**src/rtl/fir_mac_pkg.sv**
```systemverilog
// Shared widths, ALU opcodes and sequencer state encoding for the FIR MAC datapath.
package fir_mac_pkg;

    localparam int unsigned SAMPLE_W = 8;
    localparam int unsigned COEF_W   = 8;
    localparam int unsigned ACC_W    = 16;

    localparam logic [3:0] ALU_OP_ADD = 4'd0;
    localparam logic [3:0] ALU_OP_ADC = 4'd1;

    typedef enum logic [2:0] {
        IDLE   = 3'd0,
        LOAD   = 3'd1,
        ADD_LO = 3'd2,
        ADD_HI = 3'd3,
        DONE   = 3'd4
    } state_e;

endpackage

```
**src/rtl/fir_delay_line.sv**
```systemverilog
// Sample delay line: TAPS x SAMPLE_W shift register with an indexed combinational read port.
module fir_delay_line
    import fir_mac_pkg::*;
#(
    parameter int unsigned TAPS  = 4,
    parameter int unsigned IDX_W = 2
) (
    input  logic                clk,
    input  logic                rst_n,
    input  logic                shift_en,
    input  logic [SAMPLE_W-1:0] din,
    input  logic [IDX_W-1:0]    rd_idx,
    output logic [SAMPLE_W-1:0] rd_data_c
);

    logic [SAMPLE_W-1:0] x_q [TAPS];
    logic [SAMPLE_W-1:0] x_d [TAPS];

    // Newest sample enters at x[0]; the oldest falls off the end.
    always_comb begin
        x_d = x_q;
        if (shift_en) begin
            x_d[0] = din;
            for (int i = 1; i < int'(TAPS); i++) begin
                x_d[i] = x_q[i-1];
            end
        end
    end

    // Delay line storage, cleared by reset.
    always_ff @(posedge clk or negedge rst_n) begin
        if (!rst_n) begin
            for (int i = 0; i < int'(TAPS); i++) begin
                x_q[i] <= '0;
            end
        end else begin
            x_q <= x_d;
        end
    end

    assign rd_data_c = (32'(rd_idx) < TAPS) ? x_q[rd_idx] : '0;

endmodule

```
**src/rtl/fir_mac_sequencer.sv**
```systemverilog
// Shift-and-add FIR MAC sequencer driving an external 8-bit ALU, two bytes per partial product.
// Optional macro FIR_MAC_SAT_EN: saturate out_data to 16'hFFFF when the accumulation overflowed.
module fir_mac_sequencer
    import fir_mac_pkg::*;
#(
    parameter int unsigned TAPS = 4
) (
    input  logic                clk,
    input  logic                rst_n,
    input  logic                in_valid,
    input  logic [SAMPLE_W-1:0] in_data,
    output logic                in_ready,
    output logic                out_valid,
    input  logic                out_ready,
    output logic [ACC_W-1:0]    out_data,
    output logic                out_ovf,
    input  logic                coef_we,
    input  logic [2:0]          coef_addr,
    input  logic [COEF_W-1:0]   coef_data,
    output logic [7:0]          alu_a,
    output logic [7:0]          alu_b,
    output logic [3:0]          alu_op,
    output logic                alu_cin,
    input  logic [7:0]          alu_out,
    input  logic                alu_cout
);

    localparam int unsigned TAP_W = $clog2(TAPS);

    state_e              state_q, state_d;
    logic [COEF_W-1:0]   coef_q [TAPS];
    logic [COEF_W-1:0]   coef_d [TAPS];
    logic [SAMPLE_W-1:0] sample_q, sample_d;
    logic [ACC_W-1:0]    acc_q, acc_d;
    logic [ACC_W-1:0]    prod_q, prod_d;
    logic [TAP_W-1:0]    tap_idx_q, tap_idx_d;
    logic [2:0]          bit_idx_q, bit_idx_d;
    logic                carry_q, carry_d;
    logic                ovf_q, ovf_d;
    logic                in_ready_q, in_ready_d;
    logic                out_valid_q, out_valid_d;
    logic [ACC_W-1:0]    out_data_q, out_data_d;
    logic                out_ovf_q, out_ovf_d;
    logic [7:0]          alu_a_q, alu_a_d;
    logic [7:0]          alu_b_q, alu_b_d;
    logic [3:0]          alu_op_q, alu_op_d;
    logic                alu_cin_q, alu_cin_d;
    logic [SAMPLE_W-1:0] next_x_c;

    fir_delay_line #(
        .TAPS  (TAPS),
        .IDX_W (TAP_W)
    ) u_delay_line (
        .clk       (clk),
        .rst_n     (rst_n),
        .shift_en  (state_q == LOAD),
        .din       (sample_q),
        .rd_idx    (tap_idx_q + TAP_W'(1)),
        .rd_data_c (next_x_c)
    );

    // Next-state, datapath update, and ALU drive computed from the upcoming state so alu_* is registered.
    always_comb begin
        state_d     = state_q;
        coef_d      = coef_q;
        sample_d    = sample_q;
        acc_d       = acc_q;
        prod_d      = prod_q;
        tap_idx_d   = tap_idx_q;
        bit_idx_d   = bit_idx_q;
        carry_d     = carry_q;
        ovf_d       = ovf_q;
        out_valid_d = out_valid_q;
        out_data_d  = out_data_q;
        out_ovf_d   = out_ovf_q;
        alu_a_d     = 8'h00;
        alu_b_d     = 8'h00;
        alu_op_d    = ALU_OP_ADD;
        alu_cin_d   = 1'b0;

        case (state_q)
            IDLE: begin
                if (coef_we && (32'(coef_addr) < TAPS)) begin
                    coef_d[TAP_W'(coef_addr)] = coef_data;
                end
                if (in_valid && in_ready_q) begin
                    sample_d = in_data;
                    state_d  = LOAD;
                end
            end
            LOAD: begin
                acc_d     = '0;
                prod_d    = {8'h00, sample_q};
                tap_idx_d = '0;
                bit_idx_d = '0;
                carry_d   = 1'b0;
                ovf_d     = 1'b0;
                state_d   = ADD_LO;
            end
            ADD_LO: begin
                acc_d[7:0] = alu_out;
                carry_d    = alu_cout;
                state_d    = ADD_HI;
            end
            ADD_HI: begin
                acc_d[15:8] = alu_out;
                ovf_d       = ovf_q | alu_cout;
                if (bit_idx_q < 3'd7) begin
                    bit_idx_d = bit_idx_q + 3'd1;
                    prod_d    = prod_q << 1;
                    state_d   = ADD_LO;
                end else if (32'(tap_idx_q) < TAPS - 1) begin
                    tap_idx_d = tap_idx_q + TAP_W'(1);
                    bit_idx_d = '0;
                    prod_d    = {8'h00, next_x_c};
                    state_d   = ADD_LO;
                end else begin
                    state_d = DONE;
                end
            end
            DONE: begin
`ifdef FIR_MAC_SAT_EN
                out_data_d = ovf_q ? 16'hFFFF : acc_q;
`else
                out_data_d = acc_q;
`endif
                out_ovf_d   = ovf_q;
                out_valid_d = 1'b1;
                if (out_valid_q && out_ready) begin
                    out_valid_d = 1'b0;
                    state_d     = IDLE;
                end
            end
            default: state_d = IDLE;
        endcase

        in_ready_d = (state_d == IDLE);

        case (state_d)
            ADD_LO: begin
                alu_a_d   = acc_d[7:0];
                alu_b_d   = coef_d[tap_idx_d][bit_idx_d] ? prod_d[7:0] : 8'h00;
                alu_op_d  = ALU_OP_ADD;
                alu_cin_d = 1'b0;
            end
            ADD_HI: begin
                alu_a_d   = acc_d[15:8];
                alu_b_d   = coef_d[tap_idx_d][bit_idx_d] ? prod_d[15:8] : 8'h00;
                alu_op_d  = ALU_OP_ADC;
                alu_cin_d = carry_d;
            end
            default: ;
        endcase
    end

    // State and datapath registers; reset abandons any computation in flight.
    always_ff @(posedge clk or negedge rst_n) begin
        if (!rst_n) begin
            state_q     <= IDLE;
            for (int i = 0; i < int'(TAPS); i++) begin
                coef_q[i] <= '0;
            end
            sample_q    <= '0;
            acc_q       <= '0;
            prod_q      <= '0;
            tap_idx_q   <= '0;
            bit_idx_q   <= '0;
            carry_q     <= 1'b0;
            ovf_q       <= 1'b0;
            in_ready_q  <= 1'b1;
            out_valid_q <= 1'b0;
            out_data_q  <= '0;
            out_ovf_q   <= 1'b0;
            alu_a_q     <= 8'h00;
            alu_b_q     <= 8'h00;
            alu_op_q    <= ALU_OP_ADD;
            alu_cin_q   <= 1'b0;
        end else begin
            state_q     <= state_d;
            coef_q      <= coef_d;
            sample_q    <= sample_d;
            acc_q       <= acc_d;
            prod_q      <= prod_d;
            tap_idx_q   <= tap_idx_d;
            bit_idx_q   <= bit_idx_d;
            carry_q     <= carry_d;
            ovf_q       <= ovf_d;
            in_ready_q  <= in_ready_d;
            out_valid_q <= out_valid_d;
            out_data_q  <= out_data_d;
            out_ovf_q   <= out_ovf_d;
            alu_a_q     <= alu_a_d;
            alu_b_q     <= alu_b_d;
            alu_op_q    <= alu_op_d;
            alu_cin_q   <= alu_cin_d;
        end
    end

    assign in_ready  = in_ready_q;
    assign out_valid = out_valid_q;
    assign out_data  = out_data_q;
    assign out_ovf   = out_ovf_q;
    assign alu_a     = alu_a_q;
    assign alu_b     = alu_b_q;
    assign alu_op    = alu_op_q;
    assign alu_cin   = alu_cin_q;

endmodule

```
**config.mk**
```make
export PLATFORM = asap7
export DESIGN_NAME = fir_mac_sequencer
export DESIGN_NICKNAME = d
export VERILOG_FILES = /design/src/rtl/fir_mac_pkg.sv /design/src/rtl/fir_delay_line.sv /design/src/rtl/fir_mac_sequencer.sv
export SDC_FILE = /design/constraint.sdc
export NUM_CORES = 1
export LEC_CHECK = 0
export BUFFER_PORTS_ARGS = -buffer_cell BUFx2_ASAP7_75t_R
export CAP_MARGIN = 15
export CORE_MARGIN = 0.5
export CORE_UTILIZATION = 50
export CORNER = TC
export DETAILED_ROUTE_END_ITERATION = 16
export PLACE_DENSITY_LB_ADDON = 0.2
export RECOVER_POWER = 100
export SYNTH_ARGS = -nofsm -noshare
export SYNTH_HDL_FRONTEND = slang
export SYNTH_HIERARCHICAL = 1
export SYNTH_MINIMUM_KEEP_SIZE = 0
export SYNTH_SLANG_ARGS = --single-unit
```
**constraint.sdc**
```tcl
# times in ps, capacitances in fF
create_clock -name clk -period 487 [get_ports clk]
set_input_delay 0 -clock clk [delete_from_list [all_inputs] [get_ports clk]]
set_output_delay 0 -clock clk [all_outputs]
set_load 3 [all_outputs]
```
# Yosys cells after proc, flatten, opt, wreduce, memory -nomap -nowiden

Index checks and enable logic that the tools add are counted.

$add $sub $neg: 2
$lt $le $gt $ge: 8
Eq/ne operators: 6
Muxes and demuxes: 38
Bitwise logic cells: 4
Reduce and logical (&&, ||, !) cells: 8

Operator list:

| kind                                                                         | count |
|---|---|
| 32-bit 2-to-1 mux                                                            | 2 |
| 8-bit case mux with 2 select lines                                           | 4 |
| 8-bit 2-to-1 mux                                                             | 7 |
| 8-bit binary-select mux with 2-bit select                                    | 2 |
| 32-bit bitwise mux                                                           | 1 |
| 16-bit 2-to-1 mux                                                            | 2 |
| 16-bit case mux with 2 select lines                                          | 1 |
| 3-bit 2-to-1 mux                                                             | 6 |
| 8-bit demux with 2-bit select                                                | 1 |
| 3-bit case mux with 5 select lines                                           | 1 |
| 3-bit by 2-bit == test with 1-bit output, second input constant              | 4 |
| 3-bit >= comparator, second input constant                                   | 3 |
| 2-bit inverter with 3-bit output                                             | 3 |
| 3-bit zero test                                                              | 2 |
| 3-bit less-than comparator, second input constant                            | 2 |
| 3-bit case mux with 2 select lines                                           | 1 |
| 1-bit logical AND                                                            | 4 |
| 3-bit by 4-bit less-than comparator with 1-bit output, second input constant | 1 |
| 1-bit 2-to-1 mux                                                             | 4 |
| 2-bit 2-to-1 mux                                                             | 2 |
| 1-bit case mux with 2 select lines                                           | 2 |
| 2-bit case mux with 2 select lines                                           | 1 |
| 3-bit by 1-bit adder with 3-bit output, second input constant                | 1 |
| 1-bit binary-select mux with 3-bit select                                    | 1 |
| other kinds (8)                                                              | 8 |

Bits in registers: 154
Input port bits: 33
Logic and storage cells: 90

# Logic depth before layout (Yosys ltp)

Gate-level depths: netlist of the first run.

Depth after elaboration: 15
Gate-level depth with buffers: 11

# Hierarchy

The synthesis of the first run kept the hierarchy.

Modules (own cells, without submodules):

| module            | times used | cells each | area each (sq um) | sequential area each (sq um) |
|---|---|---|---|---|
| fir_mac_sequencer | 1          | 538        | 85.308            | 44.731 |
| fir_delay_line    | 1          | 181        | 24.509            | 12.131 |

# Worst setup path before layout of the first run

No wires, ideal clock.

Path kind: reg-to-reg
Start point: reg tap_idx_q[0]
End point: reg alu_b_q[4], in the netlist alu_b[4]
Arrival time: 333.0 ps
Required time: 462.8 ps
Slack: 129.8 ps
Stages on the path, launching flop included: 11
Cell sequence: DFFASRHQNx1 -> XOR2x2 -> BUFx2 -> OA211x2 -> AO21x2 -> INVx1 -> OR3x1 -> OA21x2 -> OAI22x1 -> AO21x1 -> AND5x1

Elaborated cells on any way between the ends: 29
Classes of those cells: add/sub (1); order compare (1); eq/ne (2); mux (23); bitwise (2)

RTL lines:

| what                                                   | line                     | text |
|---|---|---|
| from (decl)                                            | fir_mac_sequencer.sv:36  | `logic [TAP_W-1:0] tap_idx_q, tap_idx_d;` |
| from (signal assigned)                                 | fir_mac_sequencer.sv:184 | `tap_idx_q <= tap_idx_d;` |
| 2-bit by 1-bit adder with 2-bit output                 | fir_mac_sequencer.sv:58  | `.rd_idx (tap_idx_q + TAP_W'(1)),` |
| 2-bit inverter with 3-bit output (not written as such) | fir_delay_line.sv:41     | `assign rd_data_c = (32'(rd_idx) < TAPS) ? x_q[rd_idx] : '0;` |
| 8-bit binary-select mux with 2-bit select              | fir_delay_line.sv:41     |  |
| 8-bit 2-to-1 mux (not written as such) (2 in series)   | fir_delay_line.sv:41     |  |
| via next_x_c[4]                                        | fir_mac_sequencer.sv:48  | `logic [SAMPLE_W-1:0] next_x_c;` |
| 16-bit 2-to-1 mux                                      | fir_mac_sequencer.sv:112 | `end else if (32'(tap_idx_q) < TAPS - 1) begin` |
| 16-bit 2-to-1 mux                                      | fir_mac_sequencer.sv:108 | `if (bit_idx_q < 3'd7) begin` |
| 16-bit case mux with 2 select lines                    | fir_mac_sequencer.sv:81  | `case (state_q)` |
| 8-bit 2-to-1 mux                                       | fir_mac_sequencer.sv:142 | `alu_b_d = coef_d[tap_idx_d][bit_idx_d] ? prod_d[7:0] : 8'h00;` |
| 8-bit case mux with 2 select lines                     | fir_mac_sequencer.sv:139 | `case (state_d)` |
| via alu_b_d[4]                                         | fir_mac_sequencer.sv:45  | `logic [7:0] alu_b_q, alu_b_d;` |
| to (signal assigned)                                   | fir_mac_sequencer.sv:193 | `alu_b_q <= alu_b_d;` |
| to (decl)                                              | fir_mac_sequencer.sv:45  |  |

The timed path passes the listed nets, and every way through them passes these cells. The select of a mux whose other input is x is not followed.
A chain may end at the register's enable or synchronous reset.

# Worst setup path after layout of the first run

Start point: reg tap_idx_q[0]
End point: reg alu_b_q[2], in the netlist alu_b[2]

Elaborated cells on any way between the ends: 29
Classes of those cells: add/sub (1); order compare (1); eq/ne (2); mux (23); bitwise (2)

RTL lines:

| what                                | line                     | text |
|---|---|---|
| 2-bit less-than comparator          | fir_mac_sequencer.sv:112 |  |
| 16-bit 2-to-1 mux                   | fir_mac_sequencer.sv:112 |  |
| 16-bit 2-to-1 mux                   | fir_mac_sequencer.sv:108 |  |
| 16-bit case mux with 2 select lines | fir_mac_sequencer.sv:81  |  |
| via prod_d[10]                      | fir_mac_sequencer.sv:35  | `logic [ACC_W-1:0] prod_q, prod_d;` |
| 8-bit 2-to-1 mux                    | fir_mac_sequencer.sv:148 | `alu_b_d = coef_d[tap_idx_d][bit_idx_d] ? prod_d[15:8] : 8'h00;` |
| 8-bit case mux with 2 select lines  | fir_mac_sequencer.sv:139 |  |
| via alu_b_d[2]                      | fir_mac_sequencer.sv:45  |  |

The timed path passes the listed nets, and every way through them passes these cells. The select of a mux whose other input is x is not followed.

==> impl_metrics.tcl, run 1 <==
set metrics [dict create \
    coreArea_sq_um 215 \
    slew_headroom_pct -16.5 \
    ioPinCount 73 \
    synth_top_cell_by_area "DFFASRHQNx1" \
    yosys.area.top_type_share_pct 51.8 \
    h-tree-depth 4 \
    clk_pin_slew_ps 16 \
    grt_max_degree 81 \
    worstSetupPathType "flip-flop to flip-flop" \
    vias 7806 \
    post-route-util_pct 63.2 \
    yosysWarningCount 33 \
    fin_nets 1093 \
    seq_power_share_pct 37.1 \
    start_util_pct 51.1 \
    syn_inst 719 \
    post-synth-top-count-cell "DFFASRHQNx1" \
    synth_cell_types 41 \
    avgSynthCellArea_sq_um 0.153 \
    synth-main-ff-cell "DFFASRHQNx1" \
    wirelength_m2_um 798 \
    rrSetupSlack_ps 56 \
    fillers 1169 \
    drt_wl_total_mm 2.12 \
    port_buffers 69 \
    num_rows 54 \
    routed-wl-m3_mm 1.06 \
    synth-seq-cells 150 \
    grt_pass1_vias 7133 \
    required_ps 551 \
    max-clock-path-buffers 2 \
    p_comb_share_pct 43.8 \
    drtPass1Iterations 4 \
    worst_pin_slew_ps 373 \
    peakVddDrop_mv 4.26 \
    root_buffer "BUFx4" \
    finalSetupTns_ps 0 \
    busiest_layer "M2" \
    clk_latency_ps 86 \
    hold_viol 0 \
    netlist_top_cells_count "150 x DFFASRHQNx1, 116 x INVx1, 89 x NAND2x1" \
    finalSetupViolCount 0 \
    dp_hpwl_mm 1.33 \
    grt_usage_pct 10.8 \
    swShare_pct 37.3 \
    drt-initial-drc-count 191 \
    grt_pass1_wl_mm 3.45 \
    cts.sinks 150 \
    synthTopCellsByArea "DFFASRHQNx1 52%, OA21x2 7.5%, NAND2x1 7.1%, INVx1 4.6%, OA211x2 4.2%" \
    status "finished, violations left" \
    min_path_type "primary input to flip-flop" \
    clockPowerShare_pct 19.1 \
    drive_above_1_share_pct 38.7 \
    failed_checks "max-slew violations" \
    post-route-period-util_pct 88.4 \
    gp_congestion 0.545 \
    p_per_area_nw_per_um2 13200 \
    intPower_uw 1120 \
    vias_per_cell 6.61 \
    die_area_sq_um 250 \
    fp.dieW_um 15.8 \
    grt.overflow.total 0 \
    p_switching_uw 666 \
    p_leak_uw 0.0903 \
    maxCapViolCount 0 \
    drc 0 \
    ant_nets 0 \
    critPathCaptureType "flip-flop" \
    num_antenna_cells 0 \
    cts_tree "built" \
    use_m3_pct 21.1 \
    synthesis.area_sq_um 110 \
    ys_async_sr_fraction_pct 100 \
    maxSlewViolCount 81 \
    crit_fanout 25 \
    cp.arrival_ps 495 \
    ys_seq_area_share_pct 51.8 \
    skew_ps 6.25 \
    wl_m4_um 215 \
    rsz0062_at_grt "false" \
    post-route-min-period_ps 431 \
    start_kind "flip-flop" \
    die_h_um 15.8 \
    wl_per_cell_um 1.79 \
    grt_use_m2_pct 27.0 \
    max_freq_mhz 2320 \
    synthToLayoutAreaGrowth_pct 23.7 \
    cts-buffers-inserted 17 \
    use_m4_pct 2.59 \
]
## path summary, 6_finish.rpt
check / start / endpoint / cells after the start
max in group asynchronous: rst_n / u_delay_line/x_q[7]$_DFFE_PN0P_ / 8
setup / recovery: tap_idx_q[0]$_DFF_PN0_ / alu_b[2]$_DFF_PN0_ / 7
min in group asynchronous: rst_n / in_ready$_DFF_PN1_ / 7
hold reg to reg: prod_q[15]$_DFF_PN0_ / prod_q[15]$_DFF_PN0_ / 1
hold / removal: in_data[0] / sample_q[0]$_DFFE_PN0P_ / 6
setup reg to reg: tap_idx_q[0]$_DFF_PN0_ / alu_b[2]$_DFF_PN0_ / 7
## state kept, by name, summed over array words and instances (netlist names), 2 cells and up
signal / count
alu_b: 8
prod_q: 16
bit_idx_q: 3
acc_q: 16
coef_q: 32
u_delay_line/x_q: 32
alu_a: 8
tap_idx_q: 2
out_data: 16
state_q: 3
sample_q: 8
## cells in the final DEF, fill, tap and decap left out, types with 3 or more instances in the layout
cell	instances
INVx1	118
AO22x1	24
BUFx10	17
AO21x1	38
OA21x2	81
NAND2x1	89
AND5x1	9
OA33x2	8
INVx6	6
OA222x2	7
OAI22x1	16
AO21x2	10
INVx2	3
TIEHIx1	150
OR3x1	14
OA211x2	40
OR5x1	5
BUFx2	217
OR2x2	6
AND3x1	4
DFFASRHQNx1	150
TIELOx1	3
AOI21x1	3
NOR2x1	31
CKINVDCx5p33	3
## routing by layer
| layer | share of wire (%) | vias to the layer above |
|---|---|---|
| M1 | - | 2949 |
| M2 | 38 | 4311 |
| M4 | 10 | 64 |
| M6 | 0 | 0 |
| M5 | 2.0 | 2 |
| M7 | 0 | - |
| M3 | 50 | 480 |
## area by class of cell
type                            count  area [sq um]  share of cell area [%]
Tie cell                          153          6.69                    4.92
Timing Repair Buffer              219          16.0                    11.8
Tap cell                          108          3.15                    2.32
Clock inverter                     14          2.67                    1.96
Sequential cell                   150          56.9                    41.8
Inverter                          123          5.53                    4.07
Multi-Input combinational cell    396          41.4                    30.5
Clock buffer                       18          3.57                    2.63
## cells by family after synthesis
kind of cell / synth area share [%]
compound gates: 23.8
xor+xnor: 0.146
buf+inv: 10.3
flops: 51.8
other cells: 0.119
simple gates: 13.8
## per-stage QoR
stage	setup slack [ps]	total power, uW	cell area [sq um]	hold slack (ps)	cells
after floorplan	130	1320	116	-26.7	869
after global placement	78.8	1390	120	24.6	1011
after detailed placement	74.4	1400	120	24.8	1011
after CTS	74.1	1790	136	0.158	1181
after global routing	34.9	1850	136	0.226	1181
final	56.3	1790	136	3.27	1181
## worst max-delay path, stage by stage, from the launching register on
cell and delay, ps:
DFFASRHQNx1 64, BUFx2 43, OR5x1 59, NOR2x1 24, NOR2x1 91, OAI22x1 48
AO21x1 27, AND5x1 42
## power groups by stage
stage	combinational, uW	clock [uW]	sequential, uW
finish	783	342	663
global route	823	354	672
CTS	780	345	663
detailed placement	727	0	671
global placement	724	0	671
floorplan	674	0	649
## repair_timing
action,CTS,global route
setup buffers,0,0
hold buffers,138,0
hold endpoints to repair,161,0
No activity file was read; power rests on OpenSTA's default activity.
==> run 2: changes to the inputs <==
--- a/config.mk
+++ b/config.mk
@@ -15,6 +15,4 @@
 export RECOVER_POWER = 100
 export SYNTH_ARGS = -nofsm -noshare
 export SYNTH_HDL_FRONTEND = slang
-export SYNTH_HIERARCHICAL = 1
-export SYNTH_MINIMUM_KEEP_SIZE = 0
 export SYNTH_SLANG_ARGS = --single-unit
==> run 2 against run 1 <==
Effect of this change: the flow still finishes with violations (max-slew violations); routed wire length increased by 1.3%; sequential share of layout area rose by 1.5 points; power decreased by 6.1%.
==> impl_metrics.tcl, run 2 <==
set metrics [dict create \
    synthesis.area_sq_um 105 \
    reg2reg_from "state_q[2]$_DFF_PN0_" \
    post-route-util_pct 63.5 \
    startpoint "state_q[2]$_DFF_PN0_" \
    synth-seq-cells 150 \
    critPathTopFamily "compound AO/OA/AOI/OAI gates" \
    cp.arrival_ps 493 \
    required_ps 549 \
    swShare_pct 34.5 \
    synthToLayoutAreaGrowth_pct 24.6 \
    reg_top3 "coef_q (32), u_delay_line.x_q (32)" \
    peakVddDrop_mv 3.41 \
    p_comb_share_pct 40.6 \
    intPower_uw 1100 \
    avgSynthCellArea_sq_um 0.156 \
    die_area_sq_um 240 \
    drive_above_1_share_pct 39.6 \
    port_buffers 69 \
    maxSlewViolCount 81 \
    fin_nets 1041 \
    root_buffer "BUFx4" \
    num_rows 53 \
    worst-path-buf-inv 2 \
    fillers 1037 \
    clk_latency_ps 83 \
    worst_path_most_repeated_cell "INVx1" \
    finalSetupTns_ps 0 \
    whs_ps 4.19 \
    hold_viol 0 \
    start_util_pct 51.0 \
    grt_pass1_vias 7020 \
    worst_pin_slew_ps 370 \
    wl_per_cell_um 1.90 \
    worstSetupPathType "flip-flop to flip-flop" \
    clockPowerShare_pct 20.0 \
    gp_congestion 0.591 \
    p_per_area_nw_per_um2 12800 \
    p_leak_uw 0.0886 \
    max_freq_mhz 2320 \
    drtPass1Iterations 4 \
    slew_headroom_pct -15.7 \
    grt_pass1_wl_mm 3.44 \
    netlist_top_cells_count "150 x DFFASRHQNx1, 93 x INVx1, 77 x NAND2x1" \
    final_cell_mix "213 x BUFx2, 150 x DFFASRHQNx1, 150 x TIEHIx1" \
    start_kind "flip-flop" \
    failed_checks "max-slew violations" \
    critPathCaptureType "flip-flop" \
    grt_usage_pct 10.9 \
    ys_async_sr_fraction_pct 100 \
    max-clock-path-buffers 2 \
    rrSetupSlack_ps 56 \
    worst_path_largest_cell_delay_ps 87 \
    yosys.area.top_type_share_pct 54.1 \
    skew_ps 5.42 \
    die_h_um 15.5 \
    num_antenna_cells 0 \
    post-synth-top-count-cell "DFFASRHQNx1" \
    synth_top_cell_by_area "DFFASRHQNx1" \
    rsz0062_at_grt "false" \
    final_cells 1127 \
    grt.overflow.total 0 \
    min_path_type "primary input to flip-flop" \
    drt-initial-drc-count 308 \
    yosysWarningCount 1 \
    finalSetupViolCount 0 \
    maxCapViolCount 0 \
    synthTopCellsByArea "DFFASRHQNx1 54%, OA21x2 7.4%, NAND2x1 6.4%, OA211x2 4.8%, INVx1 3.9%" \
    seq_power_share_pct 39.4 \
    cts_tree "built" \
    final_common_cell "BUFx2" \
    dp_hpwl_mm 1.40 \
    vias_per_cell 6.91 \
    vias 7788 \
    cts-buffers-inserted 17 \
    synth-main-ff-cell "DFFASRHQNx1" \
    clk_pin_slew_ps 16 \
    post-route-min-period_ps 431 \
    status "finished, violations left" \
    grt_max_degree 81 \
    syn_inst 676 \
    hp-start "coef_data[7]" \
    fp.dieW_um 15.5 \
    p_switching_uw 580 \
    ys_seq_area_share_pct 54.1 \
    cts.sinks 150 \
    drt_wl_total_mm 2.15 \
    synth_cell_types 34 \
    post-route-period-util_pct 88.5 \
    cp_cell_sequence "INVx1 -> OR4x1 -> AO21x2 -> INVx1 -> OA211x2 -> OA33x2 -> AO21x1 -> AND5x1" \
    dp_cells 966 \
    crit_fanout 17 \
    drc 0 \
    ioPinCount 73 \
    cpMaxStageDelayCell "DFFASRHQNx1" \
    coreArea_sq_um 206 \
    h-tree-depth 4 \
    ant_nets 0 \
]
-- run 2: changes by cell type in the layout (fill, tap and decap cells not counted), moves of 11 or more --
cell and change:
AO221x1 +11, NOR2x1 -18, INVx1 -24, AO21x1 -14
AND2x2 +14, NAND2x1 -12, AO32x1 +12
-- run 2: layer usage --
metal,part of all wire (%),wire (um),track usage [%],vias up
M1,-,-,-,2839
M2,37,795,26.6,4398
M3,51,1090,21.8,491
M4,10,215,2.58,60
M5,2.2,48,2.65,0
M6,0,0,0,0
M7,0,0,0,-
-- run 2: power by group through the flow --
stage	clock, uW	combinational [uW]	sequential, uW
6_report	335	681	662
5_1_grt	350	711	670
4_1_cts	338	678	662
3_5_place_dp	0	627	670
3_3_place_gp	0	620	668
2_1_floorplan	0	551	653
-- run 2: metrics by stage --
stage | cell area, sq um | total power (uW) | setup WS, ps
finish | 131 | 1680 | 55.8
global route | 131 | 1730 | 43.4
CTS | 131 | 1680 | 82.5
detailed placement | 117 | 1300 | 75.0
global placement | 117 | 1290 | 86.5
floorplan | 112 | 1200 | 124
-- run 2: tightest hold or removal path, cell delays in order --
cell,delay (ps)
BUFx2,15
BUFx2,17
BUFx2,22
BUFx2,24
OA21x2,24
-- run 2: final timing paths --
| path | depth (start not counted) | to |
|---|---|---|
| max | 8 | alu_b[0]$_DFF_PN0_ |
| min reg2reg | 1 | prod_q[15]$_DFF_PN0_ |
| min | 5 | coef_q[7]$_DFF_PN0_ |
| max reg2reg | 8 | alu_b[0]$_DFF_PN0_ |
| min in group asynchronous | 7 | in_ready$_DFF_PN1_ |
| max in group asynchronous | 7 | coef_q[18]$_DFF_PN0_ |
-- run 2: cells by family after synthesis --
| logic type | after synthesis | share of synthesized area, % |
|---|---|---|
| simple gates | 158 | 13.9 |
| compound gates | 219 | 23.6 |
| other cells | 2 | 0.0832 |
| flops | 150 | 54.1 |
| buf+inv | 147 | 8.39 |
-- run 2: layout make-up --
| type | count | area (sq um) | area share, % |
|---|---|---|---|
| multi-input cells | 377 | 39.4 | 30.1 |
| flip-flops and latches | 150 | 56.9 | 43.4 |
| clock buffers | 24 | 4.37 | 3.34 |
| repair buffers | 213 | 15.6 | 11.9 |
| tie cells | 153 | 6.69 | 5.11 |
| well taps | 106 | 3.09 | 2.36 |
| clock inverters | 8 | 0.758 | 0.579 |
| inverters | 96 | 4.26 | 3.25 |
-- run 2: what timing repair did --
action,CTS,global route
setup buffers,0,0
hold buffers,123,6
hold endpoints to repair,150,8
==> run 3: changes to the inputs <==
--- a/config.mk
+++ b/config.mk
@@ -11,7 +11,7 @@
 export CORE_UTILIZATION = 50
 export CORNER = TC
 export DETAILED_ROUTE_END_ITERATION = 16
-export PLACE_DENSITY_LB_ADDON = 0.2
+export PLACE_DENSITY = 0.71
 export RECOVER_POWER = 100
 export SYNTH_ARGS = -nofsm -noshare
 export SYNTH_HDL_FRONTEND = slang
==> run 3 against run 2 <==
Effect of this change: the flow still finishes with violations (max-slew violations); fmax decreased by 2.6%; count of clock-buffer cells in the layout decreased by 7; combinational power about the same; worst setup slack lost 11 ps.
==> impl_metrics.tcl, run 3 (synthesis gave the netlist of run 2 again) <==
set metrics [dict create \
    fillers 1009 \
    final_cells 1130 \
    num_antenna_cells 0 \
    multi_input_area_sq_um 39.4 \
    max-clock-path-buffers 2 \
    drt-initial-drc-count 217 \
    root_buffer "BUFx4" \
    r2r_end "alu_a[2]$_DFF_PN0_" \
    ff_latch_area_sq_um 56.9 \
    min_path_type "primary input to flip-flop" \
    die_h_um 15.5 \
    top_layer "M5" \
    finalSetupViolCount 0 \
    seq_power_share_pct 39.6 \
    wirelength_m2_um 747 \
    p_switching_uw 604 \
    reg2regPathDepth 6 \
    skew_ps 5.91 \
    status "finished, violations left" \
    required_ps 562 \
    h-tree-depth 4 \
    worst_pin_slew_ps 490 \
    final_common_cell "BUFx2" \
    final_cell_area_sq_um 133 \
    placed_cell_area_sq_um 117 \
    swShare_pct 36.0 \
    drive_above_1_share_pct 39.7 \
    synthToLayoutAreaGrowth_pct 26.1 \
    post-route-min-period_ps 443 \
    max_freq_mhz 2260 \
    whs_ps 3.46 \
    fin_nets 1044 \
    cp.arrival_ps 518 \
    drt_wl_total_mm 2.16 \
    intPower_uw 1070 \
    slew_headroom_pct -53.1 \
    maxSlewViolCount 101 \
    die_area_sq_um 240 \
    worstSetupEndpoint "alu_a[2]$_DFF_PN0_" \
    p_leak_uw 0.0887 \
    hold_viol 0 \
    p_comb_share_pct 40.6 \
    postCtsSetupRepairBufs 0 \
    start_kind "flip-flop" \
    peakVddDrop_mv 3.87 \
    crit_fanout 46 \
    postCtsHoldBufs 129 \
    wl_m4_um 243 \
    grt_pass1_vias 7205 \
    cts_tree "built" \
    cts-buffers-inserted 17 \
    rsz0062_at_grt "false" \
    rrSetupSlack_ps 44 \
    final_cell_mix "213 x BUFx2, 150 x DFFASRHQNx1, 150 x TIEHIx1" \
    startpoint "state_q[0]$_DFF_PN0_" \
    p_per_area_nw_per_um2 12600 \
    reg2reg_from "state_q[0]$_DFF_PN0_" \
    clk_latency_ps 85 \
    drtPass1Iterations 4 \
    reg_top3 "coef_q (32), u_delay_line.x_q (32)" \
    cts.sinks 150 \
    failed_checks "max-slew violations" \
    clockPowerShare_pct 19.7 \
    ioPinCount 73 \
    clk_pin_slew_ps 18 \
    num_rows 53 \
    fp.dieW_um 15.5 \
    post-route-period-util_pct 90.9 \
    grt.overflow.total 0 \
    drc 0 \
    port_buffers 69 \
    maxCapViolCount 0 \
    gp_congestion 0.567 \
    wl_per_cell_um 1.91 \
    vias_per_cell 6.92 \
    critPathCaptureType "flip-flop" \
    post-route-util_pct 64.3 \
    ant_nets 0 \
    finalSetupTns_ps 0 \
    vias 7823 \
    coreArea_sq_um 206 \
    grt_usage_pct 11.1 \
    start_util_pct 51.0 \
    grt_max_degree 101 \
    grt_pass1_wl_mm 3.50 \
    routed-wl-m3_mm 1.13 \
    worstSetupPathType "flip-flop to flip-flop" \
    dp_cells 966 \
    dp_hpwl_mm 1.39 \
]
## run 3: changes by cell type in the layout (fill, tap and decap cells not counted), sizes merged
cell,change
CKINVDC,+7
BUF,-4
## run 3: metrics by stage
stage | total power [uW] | worst slack, ps
after detailed placement | 1300 | 80.3
after CTS | 1680 | 70.7
after floorplan | 1200 | 124
final | 1680 | 44.5
after global routing | 1730 | 34.8
after global placement | 1290 | 88.3
## run 3: worst max-delay path, cell delays in order, from the launching register on
cell and delay (ps):
DFFASRHQNx1 99, INVx2 34, AND3x1 34, BUFx2 83, NOR2x1 69, AO22x1 50, AO32x1 36
## run 3: worst min path at each step
stage               slack [ps]  cells after the start                      end  startpoint
floorplan                  -27                      0       in_ready$_DFF_PN1_       rst_n
CTS                       0.03                      6  sample_q[6]$_DFFE_PN0P_  in_data[6]
finish                       3                      6  sample_q[0]$_DFFE_PN0P_  in_data[0]
global route              0.06                      6  sample_q[0]$_DFFE_PN0P_  in_data[0]
global placement            25                      2  sample_q[2]$_DFFE_PN0P_  in_data[2]
detailed placement          25                      2  sample_q[2]$_DFFE_PN0P_  in_data[2]
## run 3: routing by layer
metal	vias to the layer above	GRT usage, %
M2	4351	26.1
M6	0	0
M3	571	23.3
M5	0	2.53
M7	-	0
M1	2845	-
M4	56	2.62
## run 3: area by class of cell
| cell class | count | area share, % |
|---|---|---|
| timing repair buffer | 216 | 11.9 |
| clock inverter | 15 | 2.35 |
| clock buffer | 17 | 2.54 |
| multi-input combinational | 377 | 29.7 |
| tie | 153 | 5.05 |
| sequential | 150 | 42.9 |
| tap | 106 | 2.33 |
| inverter | 96 | 3.24 |
## run 3: power by group through the flow
stage	combinational, uW	clock [uW]	sequential (uW)
floorplan	551	0	653
global placement	616	0	671
detailed placement	626	0	673
CTS	677	334	665
global route	712	346	673
finish	681	331	665
